==> config.mk <==
export PLATFORM = ihp-sg13g2
export DESIGN_NAME = pe_lsu_ctrl
export DESIGN_NICKNAME = d
export VERILOG_FILES = /design/src/rtl/pe_lsu_ctrl_pkg.sv /design/src/rtl/pe_lsu_load_align.sv /design/src/rtl/pe_lsu_ctrl.sv
export SDC_FILE = /design/constraint.sdc
export NUM_CORES = 1
export LEC_CHECK = 0
export BUFFER_PORTS_ARGS = -buffer_cell sg13g2_buf_2
export CELL_PAD_IN_SITES_DETAIL_PLACEMENT = 1
export CELL_PAD_IN_SITES_GLOBAL_PLACEMENT = 2
export CORE_MARGIN = 17
export CORE_UTILIZATION = 35
export DETAILED_ROUTE_END_ITERATION = 10
export GPL_TIMING_DRIVEN = 0
export PLACE_DENSITY_LB_ADDON = 0.3
export SKIP_CTS_REPAIR_TIMING = 1
export SYNTH_ARGS = -nofsm -noshare
export SYNTH_HDL_FRONTEND = slang
export SYNTH_HIERARCHICAL = 1
export SYNTH_SLANG_ARGS = --single-unit
==> constraint.sdc <==
create_clock -name iClk -period 1.5 [get_ports iClk]
set_clock_uncertainty 0.05 [all_clocks]
set_input_delay 0.15 -clock iClk [delete_from_list [all_inputs] [get_ports iClk]]
set_output_delay 0.15 -clock iClk [all_outputs]
set_load 0.005 [all_outputs]
==> src/rtl/pe_lsu_ctrl_pkg.sv <==
// Shared definitions for the PE load/store control stage.
//   - LSU opcode encodings and their width
//   - load/store control FSM state encoding (2 bits)
package pe_lsu_ctrl_pkg;

  localparam int LSU_OP_W = 2;

  localparam logic [LSU_OP_W-1:0] LSU_OP_WORD = 2'd0;
  localparam logic [LSU_OP_W-1:0] LSU_OP_HALF = 2'd1;
  localparam logic [LSU_OP_W-1:0] LSU_OP_BYTE = 2'd2;

  typedef enum logic [1:0] {
    PE_LSU_ST_IDLE    = 2'd0,
    PE_LSU_ST_REQ     = 2'd1,
    PE_LSU_ST_WAIT_RD = 2'd2
  } lsu_state_e;

endpackage

==> src/rtl/pe_lsu_load_align.sv <==
// Load data alignment for the PE LSU.
// Picks the addressed half-word or byte out of the full memory word and
// zero- or sign-extends it; word loads and unknown opcodes pass through.
// Ports:
//   opcode_i   LSU opcode (WORD / HALF / BYTE)
//   offset_i   byte offset within the word (address[1:0])
//   signed_i   1 = sign-extend sub-word results
//   rdata_i    full word returned by memory
//   aligned_o  aligned, extended load result
module pe_lsu_load_align
  import pe_lsu_ctrl_pkg::*;
#(
  parameter int DATA_W = 32,
  parameter int OP_W   = LSU_OP_W
) (
  input  logic [OP_W-1:0]   opcode_i,
  input  logic [1:0]        offset_i,
  input  logic              signed_i,
  input  logic [DATA_W-1:0] rdata_i,
  output logic [DATA_W-1:0] aligned_o
);

  function automatic logic [DATA_W-1:0] ext_byte(input logic [7:0] b, input logic sgn);
    return {{(DATA_W-8){sgn & b[7]}}, b};
  endfunction

  function automatic logic [DATA_W-1:0] ext_half(input logic [15:0] h, input logic sgn);
    return {{(DATA_W-16){sgn & h[15]}}, h};
  endfunction

  logic [7:0]  byte_sel;
  logic [15:0] half_sel;

  always_comb begin
    byte_sel  = rdata_i[{offset_i, 3'b000} +: 8];
    // Half-word loads ignore offset[0]; the AGU keeps them half-aligned.
    half_sel  = offset_i[1] ? rdata_i[31:16] : rdata_i[15:0];
    aligned_o = rdata_i;
    case (opcode_i)
      OP_W'(LSU_OP_HALF): aligned_o = ext_half(half_sel, signed_i);
      OP_W'(LSU_OP_BYTE): aligned_o = ext_byte(byte_sel, signed_i);
      default:            aligned_o = rdata_i;
    endcase
  end

endmodule

==> src/rtl/pe_lsu_ctrl.sv <==
// PE load/store control stage, downstream of the address generation unit.
// Issues AGU loads/stores to the PE data memory over a req/gnt + rvalid
// handshake, stalls the PE pipeline while an access is outstanding, and
// returns aligned/extended load data with its destination register.
// Ports:
//   iClk, iReset_n            clock (rising edge), async active-low reset
//   iAGU_LSU_*                request from the AGU (we/re, be, opcode,
//                             signed, dest reg, byte address, store data)
//   oLSU_DMEM_*               memory request: req, we, be, word addr, wdata
//   iDMEM_LSU_Gnt/Rvalid/Rdata memory grant and read return
//   oLSU_Stall                hold the PE pipeline
//   oLSU_WB_Valid/Data/Dest_Reg load writeback (valid is a 1-cycle pulse)
//   oLSU_Error                sticky: rvalid seen with no read outstanding
module pe_lsu_ctrl
  import pe_lsu_ctrl_pkg::*;
#(
  parameter int DATA_W    = 32,
  parameter int ADDR_W    = 32,
  parameter int REG_IDX_W = 5,
  parameter int OP_W      = LSU_OP_W
) (
  input  logic                 iClk,
  input  logic                 iReset_n,
  input  logic                 iAGU_LSU_Write_Enable,
  input  logic                 iAGU_LSU_Read_Enable,
  input  logic [3:0]           iAGU_LSU_Byte_Select,
  input  logic [OP_W-1:0]      iAGU_LSU_Opcode,
  input  logic                 iAGU_LSU_Load_Signed,
  input  logic [REG_IDX_W-1:0] iAGU_LSU_Dest_Reg,
  input  logic [ADDR_W-1:0]    iAGU_LSU_Address,
  input  logic [DATA_W-1:0]    iAGU_LSU_Store_Data,
  output logic                 oLSU_DMEM_Req,
  output logic                 oLSU_DMEM_We,
  output logic [3:0]           oLSU_DMEM_Be,
  output logic [ADDR_W-3:0]    oLSU_DMEM_Addr,
  output logic [DATA_W-1:0]    oLSU_DMEM_Wdata,
  input  logic                 iDMEM_LSU_Gnt,
  input  logic                 iDMEM_LSU_Rvalid,
  input  logic [DATA_W-1:0]    iDMEM_LSU_Rdata,
  output logic                 oLSU_Stall,
  output logic                 oLSU_WB_Valid,
  output logic [DATA_W-1:0]    oLSU_WB_Data,
  output logic [REG_IDX_W-1:0] oLSU_WB_Dest_Reg,
  output logic                 oLSU_Error
);

  lsu_state_e state_q, state_d;

  // Held request, used only in REQ / WAIT_RD.
  logic                 we_q;
  logic [3:0]           be_q;
  logic [ADDR_W-3:0]    waddr_q;
  logic [DATA_W-1:0]    wdata_q;
  logic [OP_W-1:0]      op_q;
  logic [1:0]           off_q;
  logic                 sgn_q;
  logic [REG_IDX_W-1:0] dest_q;

  logic                 wb_valid_q;
  logic [DATA_W-1:0]    wb_data_q;
  logic [REG_IDX_W-1:0] wb_dest_q;
  logic                 err_q;

  logic                 store_in;
  logic                 valid_req;
  logic                 capture_full;
  logic                 capture_load;
  logic                 rd_done;
  logic [DATA_W-1:0]    aligned;

  // A request with both enables set is a store; a store with no byte
  // enables has nothing to write and is dropped entirely.
  assign store_in  = iAGU_LSU_Write_Enable;
  assign valid_req = store_in ? (iAGU_LSU_Byte_Select != 4'h0) : iAGU_LSU_Read_Enable;

  assign capture_full = (state_q == PE_LSU_ST_IDLE) & valid_req & ~iDMEM_LSU_Gnt;
  assign capture_load = (state_q == PE_LSU_ST_IDLE) & valid_req & iDMEM_LSU_Gnt & ~store_in;
  assign rd_done      = (state_q == PE_LSU_ST_WAIT_RD) & iDMEM_LSU_Rvalid;

  // Memory-side request mux: live AGU inputs in IDLE, hold registers after.
  always_comb begin
    oLSU_DMEM_Req   = 1'b0;
    oLSU_DMEM_We    = we_q;
    oLSU_DMEM_Be    = be_q;
    oLSU_DMEM_Addr  = waddr_q;
    oLSU_DMEM_Wdata = wdata_q;
    case (state_q)
      PE_LSU_ST_IDLE: begin
        oLSU_DMEM_Req   = valid_req;
        oLSU_DMEM_We    = store_in;
        oLSU_DMEM_Be    = iAGU_LSU_Byte_Select;
        oLSU_DMEM_Addr  = iAGU_LSU_Address[ADDR_W-1:2];
        oLSU_DMEM_Wdata = iAGU_LSU_Store_Data;
      end
      PE_LSU_ST_REQ:     oLSU_DMEM_Req = 1'b1;
      PE_LSU_ST_WAIT_RD: oLSU_DMEM_Req = 1'b0;
      default:           oLSU_DMEM_Req = 1'b0;
    endcase
  end

  // Stall stays high through the rvalid cycle, giving a fixed one-bubble
  // release after a load.
  assign oLSU_Stall = (state_q != PE_LSU_ST_IDLE) | capture_full;

  always_comb begin
    state_d = state_q;
    case (state_q)
      PE_LSU_ST_IDLE: begin
        if (valid_req) begin
          if (!iDMEM_LSU_Gnt) state_d = PE_LSU_ST_REQ;
          else if (!store_in) state_d = PE_LSU_ST_WAIT_RD;
        end
      end
      PE_LSU_ST_REQ: begin
        if (iDMEM_LSU_Gnt) state_d = we_q ? PE_LSU_ST_IDLE : PE_LSU_ST_WAIT_RD;
      end
      PE_LSU_ST_WAIT_RD: begin
        if (iDMEM_LSU_Rvalid) state_d = PE_LSU_ST_IDLE;
      end
      default: state_d = PE_LSU_ST_IDLE;
    endcase
  end

  pe_lsu_load_align #(
    .DATA_W (DATA_W),
    .OP_W   (OP_W)
  ) u_align (
    .opcode_i  (op_q),
    .offset_i  (off_q),
    .signed_i  (sgn_q),
    .rdata_i   (iDMEM_LSU_Rdata),
    .aligned_o (aligned)
  );

  always_ff @(posedge iClk or negedge iReset_n) begin
    if (!iReset_n) begin
      state_q    <= PE_LSU_ST_IDLE;
      we_q       <= 1'b0;
      be_q       <= 4'h0;
      waddr_q    <= '0;
      wdata_q    <= '0;
      op_q       <= '0;
      off_q      <= 2'b00;
      sgn_q      <= 1'b0;
      dest_q     <= '0;
      wb_valid_q <= 1'b0;
      wb_data_q  <= '0;
      wb_dest_q  <= '0;
      err_q      <= 1'b0;
    end else begin
      state_q <= state_d;
      if (capture_full) begin
        we_q    <= store_in;
        be_q    <= iAGU_LSU_Byte_Select;
        waddr_q <= iAGU_LSU_Address[ADDR_W-1:2];
        wdata_q <= iAGU_LSU_Store_Data;
      end
      // Load metadata is needed both for an immediate grant and a delayed one.
      if (capture_full || capture_load) begin
        op_q   <= iAGU_LSU_Opcode;
        off_q  <= iAGU_LSU_Address[1:0];
        sgn_q  <= iAGU_LSU_Load_Signed;
        dest_q <= iAGU_LSU_Dest_Reg;
      end
      wb_valid_q <= rd_done;
      if (rd_done) begin
        wb_data_q <= aligned;
        wb_dest_q <= dest_q;
      end
      if (iDMEM_LSU_Rvalid && (state_q != PE_LSU_ST_WAIT_RD)) err_q <= 1'b1;
    end
  end

  assign oLSU_WB_Valid    = wb_valid_q;
  assign oLSU_WB_Data     = wb_data_q;
  assign oLSU_WB_Dest_Reg = wb_dest_q;
  assign oLSU_Error       = err_q;

endmodule

==> results_dict.tcl, run 1 <==
set metrics [dict create \
    rsz0062_at_grt "yes" \
    grt-ovfl-total 0 \
    worstReg2RegEnd "wdata_q[26]" \
    first_iter_violations 196 \
    worstRegToRegCells 9 \
    detail-route-antenna-nets 0 \
    clock_latency_ns 0.36 \
    first_global_vias 5537 \
    final-hold-violation-count 0 \
    num_rows 46 \
    synthDistinctLibCells 27 \
    viasPerCell 5.768 \
    clock-sinks 118 \
    yosysTopAreaCellShare_pct 52.36 \
    crit_required_ns 1.69 \
    syn_nets 598 \
    maxSlewViolCount 0 \
    crit_type "in2reg" \
    pre_cts_ws_ns -0.4152 \
    start_util_pct 35.85 \
    critical_path.cell_chain "dlygate4sd3_1, buf_2, nor4_2, a21oi_2, and3_1, buf_4, buf_16, buf_4, buf_16, buf_4, mux2_1" \
    power.leakage_nw 972.3 \
    cap_violations 0 \
    cp_top_family "buffers and inverters" \
    drive_gt1_share_pct 37.62 \
    drc 0 \
    crit_path_start_kind "input port" \
    syn_to_final_growth_pct 52.51 \
    synth_warnings 4 \
    nNetsFinal 1007 \
    seq_area_frac_synth_pct 52.36 \
    clk_pin_slew_ns 0.02 \
    timing.critical_path.from "iAGU_LSU_Byte_Select[3]" \
    grt_pass1_wl_mm 42.84 \
    status "complete, but fails checks" \
    worstPathArrival_ns 1.65 \
    synth_largest_area_cell "dfrbpq_1" \
    vias 5197 \
    max_freq_mhz 686.0 \
    slowest_stage "dlygate4sd3_1" \
    crit_fanout 8 \
    period_needed_ns 1.458 \
    crit_end "wdata_q[26]" \
    layout_setup_ws_ns 0.04234 \
    netlist_top_cells_area "dfrbpq_1 52%, mux2_1 31%, a21oi_1 2.7%, nand2_1 2.2%, buf_16 1.6%" \
    drtPass1Iterations 4 \
    setup_violations 0 \
    r2r_start "state_q[1]" \
    clockBufferDepth 3 \
    worst_ir_drop_vdd_mv 8.477 \
    io_pins 222 \
    gr-usage-all-layers_pct 8.682 \
    fin_cells 901 \
    antenna_found_initial 0 \
    cts-buffers-inserted 49 \
    reg2reg_slack_ns 0.08 \
    power_density_nw_per_um2 887.7 \
    postSynthCellCount 484 \
    cp_num_cells 11 \
    root_buffer "buf_8" \
    stdcell_area_um2 16840 \
    path_common_cell "buf_4" \
    violations "fanout limit" \
    tap_cells 0 \
    die_h_um 211.6 \
    synth.avg_cell_area_um2 22.81 \
    drt_wl_total_mm 31.59 \
    total_power_mw 14.95 \
    placed_area_um2 13400 \
    dp_cells 754 \
    h-tree-depth 5 \
    grt_start_max_net_pins 17 \
    period_share_pct 97.18 \
    path_buf_inv 7 \
    portBuffers 220 \
    drv_fanout 1 \
    ys_ff_latch 118 \
    dp_hpwl_mm 23.39 \
    hold_class "in2reg" \
    die_w_um 211.6 \
    avgRoutedWirePerCell_um 35.06 \
    die-area_um2 44780 \
    end_kind "register" \
    fp.coreArea_um2 30800 \
    cts_tree "built" \
    antenna_cells 0 \
    relSlewSlack_pct 86.22 \
    fill_cells 1857 \
    syn_area_um2 11040 \
    gp_congestion 0.5665 \
    max_stage_delay_ns 0.35 \
    tightest_slew_ns 0.3456 \
]
## worst reg2reg max path, stage by stage (launching register included)
cell      delay (ns)
dfrbpq_2        0.19
nor2_2          0.07
buf_8           0.10
and3_1          0.12
buf_4           0.11
buf_16          0.08
buf_4           0.16
buf_16          0.11
buf_4           0.12
mux2_1          0.19
## kinds of logic (layout without fill, tap and decap cells)
family,after synthesis,in the layout,share of synthesized area (%)
multiplexers,191,191,31.41
flip-flops,118,118,52.36
AND/OR/NAND/NOR,90,90,7.264
AO/OA/AOI/OAI,46,46,3.958
buffers and inverters,39,456,5.012
## cell usage in the layout (no fill, tap or decap), types with 8 or more instances in the layout
cell type        n
buf_2          234
mux2_1         190
dfrbpq_1       115
dlygate4sd3_1   79
buf_8           45
buf_1           45
nand2_1         34
a21oi_1         33
buf_16          29
nand2b_1        17
inv_1           14
buf_4           10
nand3_1         10
nand2_2         10
a22oi_1          8
## sequential cells by signal, indices dropped and copies added (netlist names)
name,cells
dest_q,5
we_q,1
oLSU_Error,1
waddr_q,30
sgn_q,1
op_q,2
state_q,2
wdata_q,32
oLSU_WB_Data,32
oLSU_WB_Dest_Reg,5
oLSU_WB_Valid,1
be_q,4
off_q,2
## worst min path at each step
| stage | from | to | slack, ns | cells past startpoint |
|---|---|---|---|---|
| global route | iDMEM_LSU_Rdata[20] | oLSU_WB_Data[4] | 0.01 | 4 |
| global placement | state_q[1] | state_q[0] | 0.24 | 1 |
| CTS | iDMEM_LSU_Gnt | state_q[0] | -0.12 | 2 |
| detailed placement | state_q[1] | state_q[0] | 0.25 | 1 |
| floorplan | iDMEM_LSU_Gnt | state_q[0] | 0.16 | 1 |
| finish | iDMEM_LSU_Rdata[20] | oLSU_WB_Data[4] | 0.02 | 4 |
## Yosys cell counts (all sizes together)
library cell    n
a21oi          34
a22oi           8
and2            1
and3            4
buf            35
dfrbpq        118
inv             4
mux2          191
nand2          44
nand2b         17
nand3          10
nand3b          1
nor2            6
nor2b           3
nor3            2
nor4            1
o21ai           4
or2             1
## metal layers
layer   up-vias  routed length (um)  GRT usage, %
Metal5        -                   0             0
Metal4        0                 344       0.06905
Metal3       56               13990         14.31
Metal2     2489               17260         21.06
Metal1     2652                   -             -
## metrics by stage
stage	hold slack, ns	setup TNS [ns]	utilization (%)
final	0.01984	0	54.67
after global placement	0.2386	-45.92	42.33
after floorplan	0.1581	0	-
after global routing	0.01040	-0.4309	54.67
after detailed placement	0.2511	-12.99	43.51
after CTS	-0.1238	-27.21	48.57
## power by group
part,switching (mW),total (mW),internal (mW)
clock network,1.27,4.44,3.18
registers,0.483,6.35,5.87
logic,1.60,4.15,2.55
total,3.35,14.9,11.6
## final cells by class
| type | instances | area, um^2 | area share, % |
|---|---|---|---|
| buffer | 35 | 705.8 | 4.192 |
| clock buffer | 49 | 1504 | 8.933 |
| clock inverter | 10 | 54.43 | 0.3233 |
| inverter | 4 | 21.77 | 0.1293 |
| multi-input combinational | 327 | 4714 | 28.00 |
| sequential | 118 | 5786 | 34.36 |
| timing repair buffer | 358 | 4052 | 24.06 |
(Power assumes the default switching activity.)
==> run 2, diff against run 1 <==
Settings changed: CORE_UTILIZATION 35 to 32, PLACE_DENSITY_LB_ADDON 0.3 to 0.1.
Clock period 1.5 ns to 1.23 ns, I/O delays scaled along.
==> run 2 against run 1 <==
The run ends with fanout limit, setup timing unresolved. Non-clock buffer count grew 37. Setup slack lost 0.23 ns. Sequential power grew 22%. Register-to-register slack lost 0.14 ns. Global-route usage shrank 0.47 points. Die area grew 7.8%. Critical path depth shrank 4. Final cell count grew 4.1%. Sequential share of layout area shrank 1.6 points. Via count grew 0.50%. Power grew 25%. Flip-flop and latch count is the same. Critical path type is now reg2out. Largest cell class unchanged.
==> results_dict.tcl, run 2 (same netlist as run 1, synthesis figures left out) <==
set metrics [dict create \
    h-tree-depth 5 \
    holdPathStages 4 \
    first_iter_violations 215 \
    portBuffers 220 \
    tightest_slew_ns 0.3771 \
    clock_latency_ns 0.37 \
    final_cell_mix "231 x buf_2, 190 x mux2_1, 113 x dfrbpq_1" \
    relSlewSlack_pct 84.96 \
    max_freq_mhz 703.2 \
    gp_congestion 0.5680 \
    antenna_found_initial 0 \
    violations "fanout limit, setup timing" \
    first_global_vias 5568 \
    io_pins 222 \
    crit_type "reg2out" \
    grt-ovfl-total 0 \
    die_h_um 219.7 \
    dp_cells 754 \
    layout_setup_ws_ns -0.1921 \
    whs_endpoint "oLSU_WB_Data[1]" \
    power.leakage_nw 1114 \
    layout_commonest_cell "buf_2" \
    stdcell_area_um2 17660 \
    syn_to_final_growth_pct 59.97 \
    r2r_start "state_q[1]" \
    worstRegToRegCells 8 \
    worst_ir_drop_vdd_mv 18.00 \
    crit_required_ns 1.06 \
    avgRoutedWirePerCell_um 33.57 \
    drv_fanout 1 \
    fill_cells 2056 \
    gr-max-usage-layer "Metal2" \
    clockBufferDepth 3 \
    worstPathArrival_ns 1.25 \
    placed_area_um2 13400 \
    vias 5223 \
    period_share_pct 115.6 \
    critical_path.cell_chain "nor2_2, buf_8, buf_1, buf_16, buf_16, mux2_1, buf_2" \
    drt_wl_total_mm 31.49 \
    viasPerCell 5.568 \
    fin_cells 938 \
    status "complete, but fails checks" \
    nNetsFinal 1044 \
    gr-usage-all-layers_pct 8.215 \
    hold_class "in2reg" \
    maxSlewViolCount 0 \
    grt_util_metal2_pct 18.84 \
    drtPass1Iterations 4 \
    clk_pin_slew_ns 0.03 \
    max_stage_delay_ns 0.19 \
    end_kind "primary output" \
    use_metal4_pct 0 \
    rsz0062_at_grt "yes" \
    path_common_cell "buf_16" \
    final-hold-violation-count 0 \
    cts-buffers-inserted 49 \
    tap_cells 0 \
    detail-route-antenna-nets 0 \
    power_density_nw_per_um2 1054 \
    worstReg2RegEnd "oLSU_WB_Data[15]" \
    setup_violations 101 \
    drc 0 \
    num_rows 48 \
    grt_start_max_net_pins 17 \
    cts_tree "built" \
    fp.coreArea_um2 33620 \
    die_w_um 219.7 \
    min_from "iDMEM_LSU_Rdata[17]" \
    antenna_cells 0 \
    period_needed_ns 1.422 \
    grt_use_metal3_pct 14.42 \
    start_util_pct 32.84 \
    grt_pass1_wl_mm 43.46 \
    clock-sinks 118 \
    reg2reg_slack_ns -0.06 \
    slowest_stage "dfrbpq_2" \
    root_buffer "buf_8" \
    cap_violations 0 \
    drive_gt1_share_pct 39.66 \
    crit_fanout 8 \
    crit_path_start_kind "register" \
    die-area_um2 48290 \
    dp_hpwl_mm 24.00 \
]
==> run 2: layout make-up <==
type	instances	area, um^2	share of cell area, %
multi-input combinational	327	4776	27.04
clock buffer	49	1504	8.517
buffer	32	722.1	4.089
sequential	118	5790	32.78
timing repair buffer	398	4794	27.14
inverter	4	21.77	0.1233
clock inverter	10	54.43	0.3082
==> run 2: routing by layer <==
layer   vias to the layer above  wire (um)
Metal1                     2726          -
Metal2                     2474      16600
Metal3                       23      14750
Metal4                        0        136
Metal5                        -          0
==> run 2: how the worst max path moves through the flow <==
stage	startpoint	to
2_1_floorplan	off_q[1]	oLSU_WB_Data[16]
3_3_place_gp	iReset_n	oLSU_WB_Data[2]
3_5_place_dp	state_q[0]	wdata_q[12]
4_1_cts	state_q[0]	oLSU_DMEM_Addr[21]
5_1_grt	state_q[0]	oLSU_DMEM_Wdata[21]
6_report	state_q[0]	oLSU_DMEM_Wdata[21]
==> run 2: stage by stage <==
| step | TNS, ns | setup WS (ns) | total power [mW] | utilization, % | hold slack, ns |
|---|---|---|---|---|---|
| floorplan | 0 | 0.1004 | 10.15 | - | 0.1311 |
| global placement | -82.58 | -0.7205 | 11.95 | 38.78 | 0.2277 |
| detailed placement | -42.28 | -0.6548 | 12.19 | 39.86 | 0.2380 |
| CTS | -63.65 | -0.8134 | 17.70 | 44.49 | -0.1518 |
| global route | -19.38 | -0.2818 | 19.48 | 52.54 | 0.0001767 |
| finish | -10.70 | -0.1921 | 18.62 | 52.54 | 0.007914 |
==> run 2: power breakdown <==
group          total, mW  switching, mW  internal (mW)
clock               5.44           1.57           3.87
sequential          7.73          0.570           7.16
combinational       5.44           2.00           3.44
total               18.6           4.14           14.5
==> run 2: worst max-delay path, delay by kind of cell, from the launching register on <==
| family | cells | cell delay (ns) |
|---|---|---|
| buffers and inverters | 5 | 0.45 |
| DFF | 1 | 0.19 |
| muxes | 1 | 0.17 |
| and+or+nand+nor | 1 | 0.06 |
==> run 3, diff against run 2 <==
Settings changed: CELL_PAD_IN_SITES_DETAIL_PLACEMENT 1 to unset, CELL_PAD_IN_SITES_GLOBAL_PLACEMENT 2 to unset, CORE_UTILIZATION 32 to 47, PLACE_DENSITY set to 0.78, PLACE_DENSITY_LB_ADDON 0.1 to unset.
==> run 3 against run 2 <==
The flow still finishes with violations (fanout limit, setup timing). Setup slack worse by 0.036 ns. Final cell count down 1.1%. Via count up 10%. Clock power about the same. Register-to-register slack worse by 0.13 ns. Critical path depth down 1. Flip-flop and latch count unchanged. Sequential power up 0.5%. Global-route usage up 1.6 points. Wire length up 2.4%. Final area down 2.5%. Worst hold slack worse by 0.0014 ns. Critical path type unchanged. Largest cell class unchanged. Largest power group unchanged. Highest routed layer is now Metal5.
==> results_dict.tcl, run 3 (same netlist as run 1, synthesis figures left out) <==
set metrics [dict create \
    grt_pass1_wl_mm 39.26 \
    rsz0062_at_grt "yes" \
    drtPass1Iterations 5 \
    viasPerCell 6.217 \
    h-tree-depth 5 \
    route.top_layer_used "Metal5" \
    final_cell_mix "235 x buf_2, 190 x mux2_1, 114 x dfrbpq_1" \
    worst_ir_drop_vdd_mv 9.231 \
    die_w_um 187.3 \
    worstReg2RegEnd "off_q[1]" \
    period_share_pct 118.6 \
    root_buffer "buf_8" \
    path_buf_inv 4 \
    antenna_found_initial 0 \
    cap_violations 0 \
    dp_hpwl_mm 20.80 \
    crit_type "reg2out" \
    timing.critical_path.from "state_q[1]" \
    nNetsFinal 1034 \
    drive_gt1_share_pct 37.93 \
    tightest_slew_ns 0.2985 \
    maxSlewViolCount 0 \
    clock-sinks 118 \
    crit_fanout 8 \
    reg2reg_slack_ns -0.19 \
    die-area_um2 35070 \
    avgRoutedWirePerCell_um 34.74 \
    final-hold-violation-count 0 \
    detail-route-antenna-nets 0 \
    vias 5769 \
    start_util_pct 47.84 \
    clk_pin_slew_ns 0.02 \
    r2r_start "off_q[1]" \
    drc 0 \
    cts-buffers-inserted 49 \
    dr_wl_metal4_mm 1.252 \
    drv_fanout 1 \
    drt_wl_total_mm 32.24 \
    syn_to_final_growth_pct 55.89 \
    tap_cells 0 \
    cp_num_cells 6 \
    crit_end "oLSU_DMEM_Wdata[6]" \
    worstPathArrival_ns 1.29 \
    wl_metal2_mm 17.65 \
    relSlewSlack_pct 88.10 \
    setup_violations 97 \
    slowest_stage "dfrbpq_2" \
    gr-usage-all-layers_pct 9.809 \
    antenna_cells 0 \
    dp_cells 753 \
    layout_setup_ws_ns -0.2282 \
    num_rows 40 \
    cts_tree "built" \
    first_iter_violations 523 \
    die_h_um 187.3 \
    wl_metal3_mm 13.31 \
    status "complete, but fails checks" \
    first_global_vias 5382 \
    clockBufferDepth 3 \
    fin_cells 928 \
    hold_class "in2reg" \
    power.leakage_nw 574.1 \
    fin_worst_hold_slack_ns 0.006476 \
    period_needed_ns 1.458 \
    critical_path.cell_chain "nor2_2, buf_8, buf_1, buf_8, mux2_1, buf_2" \
    grt-ovfl-total 0 \
    crit_required_ns 1.06 \
    layout_commonest_cell "buf_2" \
    crit_path_start_kind "register" \
    max_freq_mhz 685.8 \
    violations "fanout limit, setup timing" \
    path_common_cell "buf_8" \
    cp_top_family "buffers and inverters" \
    grt_start_max_net_pins 17 \
    io_pins 222 \
    fp.coreArea_um2 23080 \
    gp_congestion 0.5893 \
    power_density_nw_per_um2 1077 \
    max_stage_delay_ns 0.19 \
    end_kind "primary output" \
    worstRegToRegCells 14 \
    clock_latency_ns 0.36 \
    portBuffers 220 \
]
## run 3: changes by cell type in the layout (fill, tap and decap cells not counted), sizes merged
cell	previous run	this run
dlygate4sd3	87	81
buf	392	388
## run 3: where the power goes
group	switching, mW	total (mW)	internal (mW)
logic	2.09	5.33	3.24
registers	0.607	7.77	7.16
clock network	1.56	5.44	3.87
total	4.26	18.5	14.3
## run 3: metal layers
| layer | up-vias | track usage [%] |
|---|---|---|
| Metal5 | - | 0 |
| Metal4 | 6 | 0 |
| Metal3 | 210 | 15.98 |
| Metal2 | 2852 | 24.19 |
| Metal1 | 2701 | - |
## run 3: worst min path at each step
stage / to / start / cells past startpoint
floorplan: state_q[0] / iDMEM_LSU_Gnt / 1
finish: oLSU_WB_Data[4] / iDMEM_LSU_Rdata[20] / 4
CTS: state_q[0] / iDMEM_LSU_Gnt / 2
detailed placement: oLSU_Error / oLSU_Error / 1
global route: oLSU_WB_Data[18] / iDMEM_LSU_Rdata[18] / 4
global placement: state_q[0] / iDMEM_LSU_Gnt / 2
## run 3: area by class of cell
class                      count  area [um^2]
fill                         846         5868
sequential                   118         5788
multi-input combinational    327         4757
timing repair buffer         387         4473
clock buffer                  49         1504
buffer                        33        613.3
clock inverter                10        54.43
inverter                       4        21.77
## run 3: through the flow
step	setup TNS, ns	setup slack [ns]	power, mW	util (%)	instance area, um^2
after global routing	-21.65	-0.3047	19.20	74.58	17210
final	-13.18	-0.2282	18.54	74.58	17210
after CTS	-56.61	-0.7591	17.48	64.78	14950
after global placement	-66.67	-0.6019	11.78	56.49	13040
after floorplan	0	0.1004	10.15	-	11040
after detailed placement	-32.84	-0.5839	12.05	58.03	13390
## run 3: tightest hold or removal path: cells and delay by family
family / cells / cell delay [ns]
buf+inv: 1 / 0.07
mux: 1 / 0.11
simple gates: 2 / 0.07
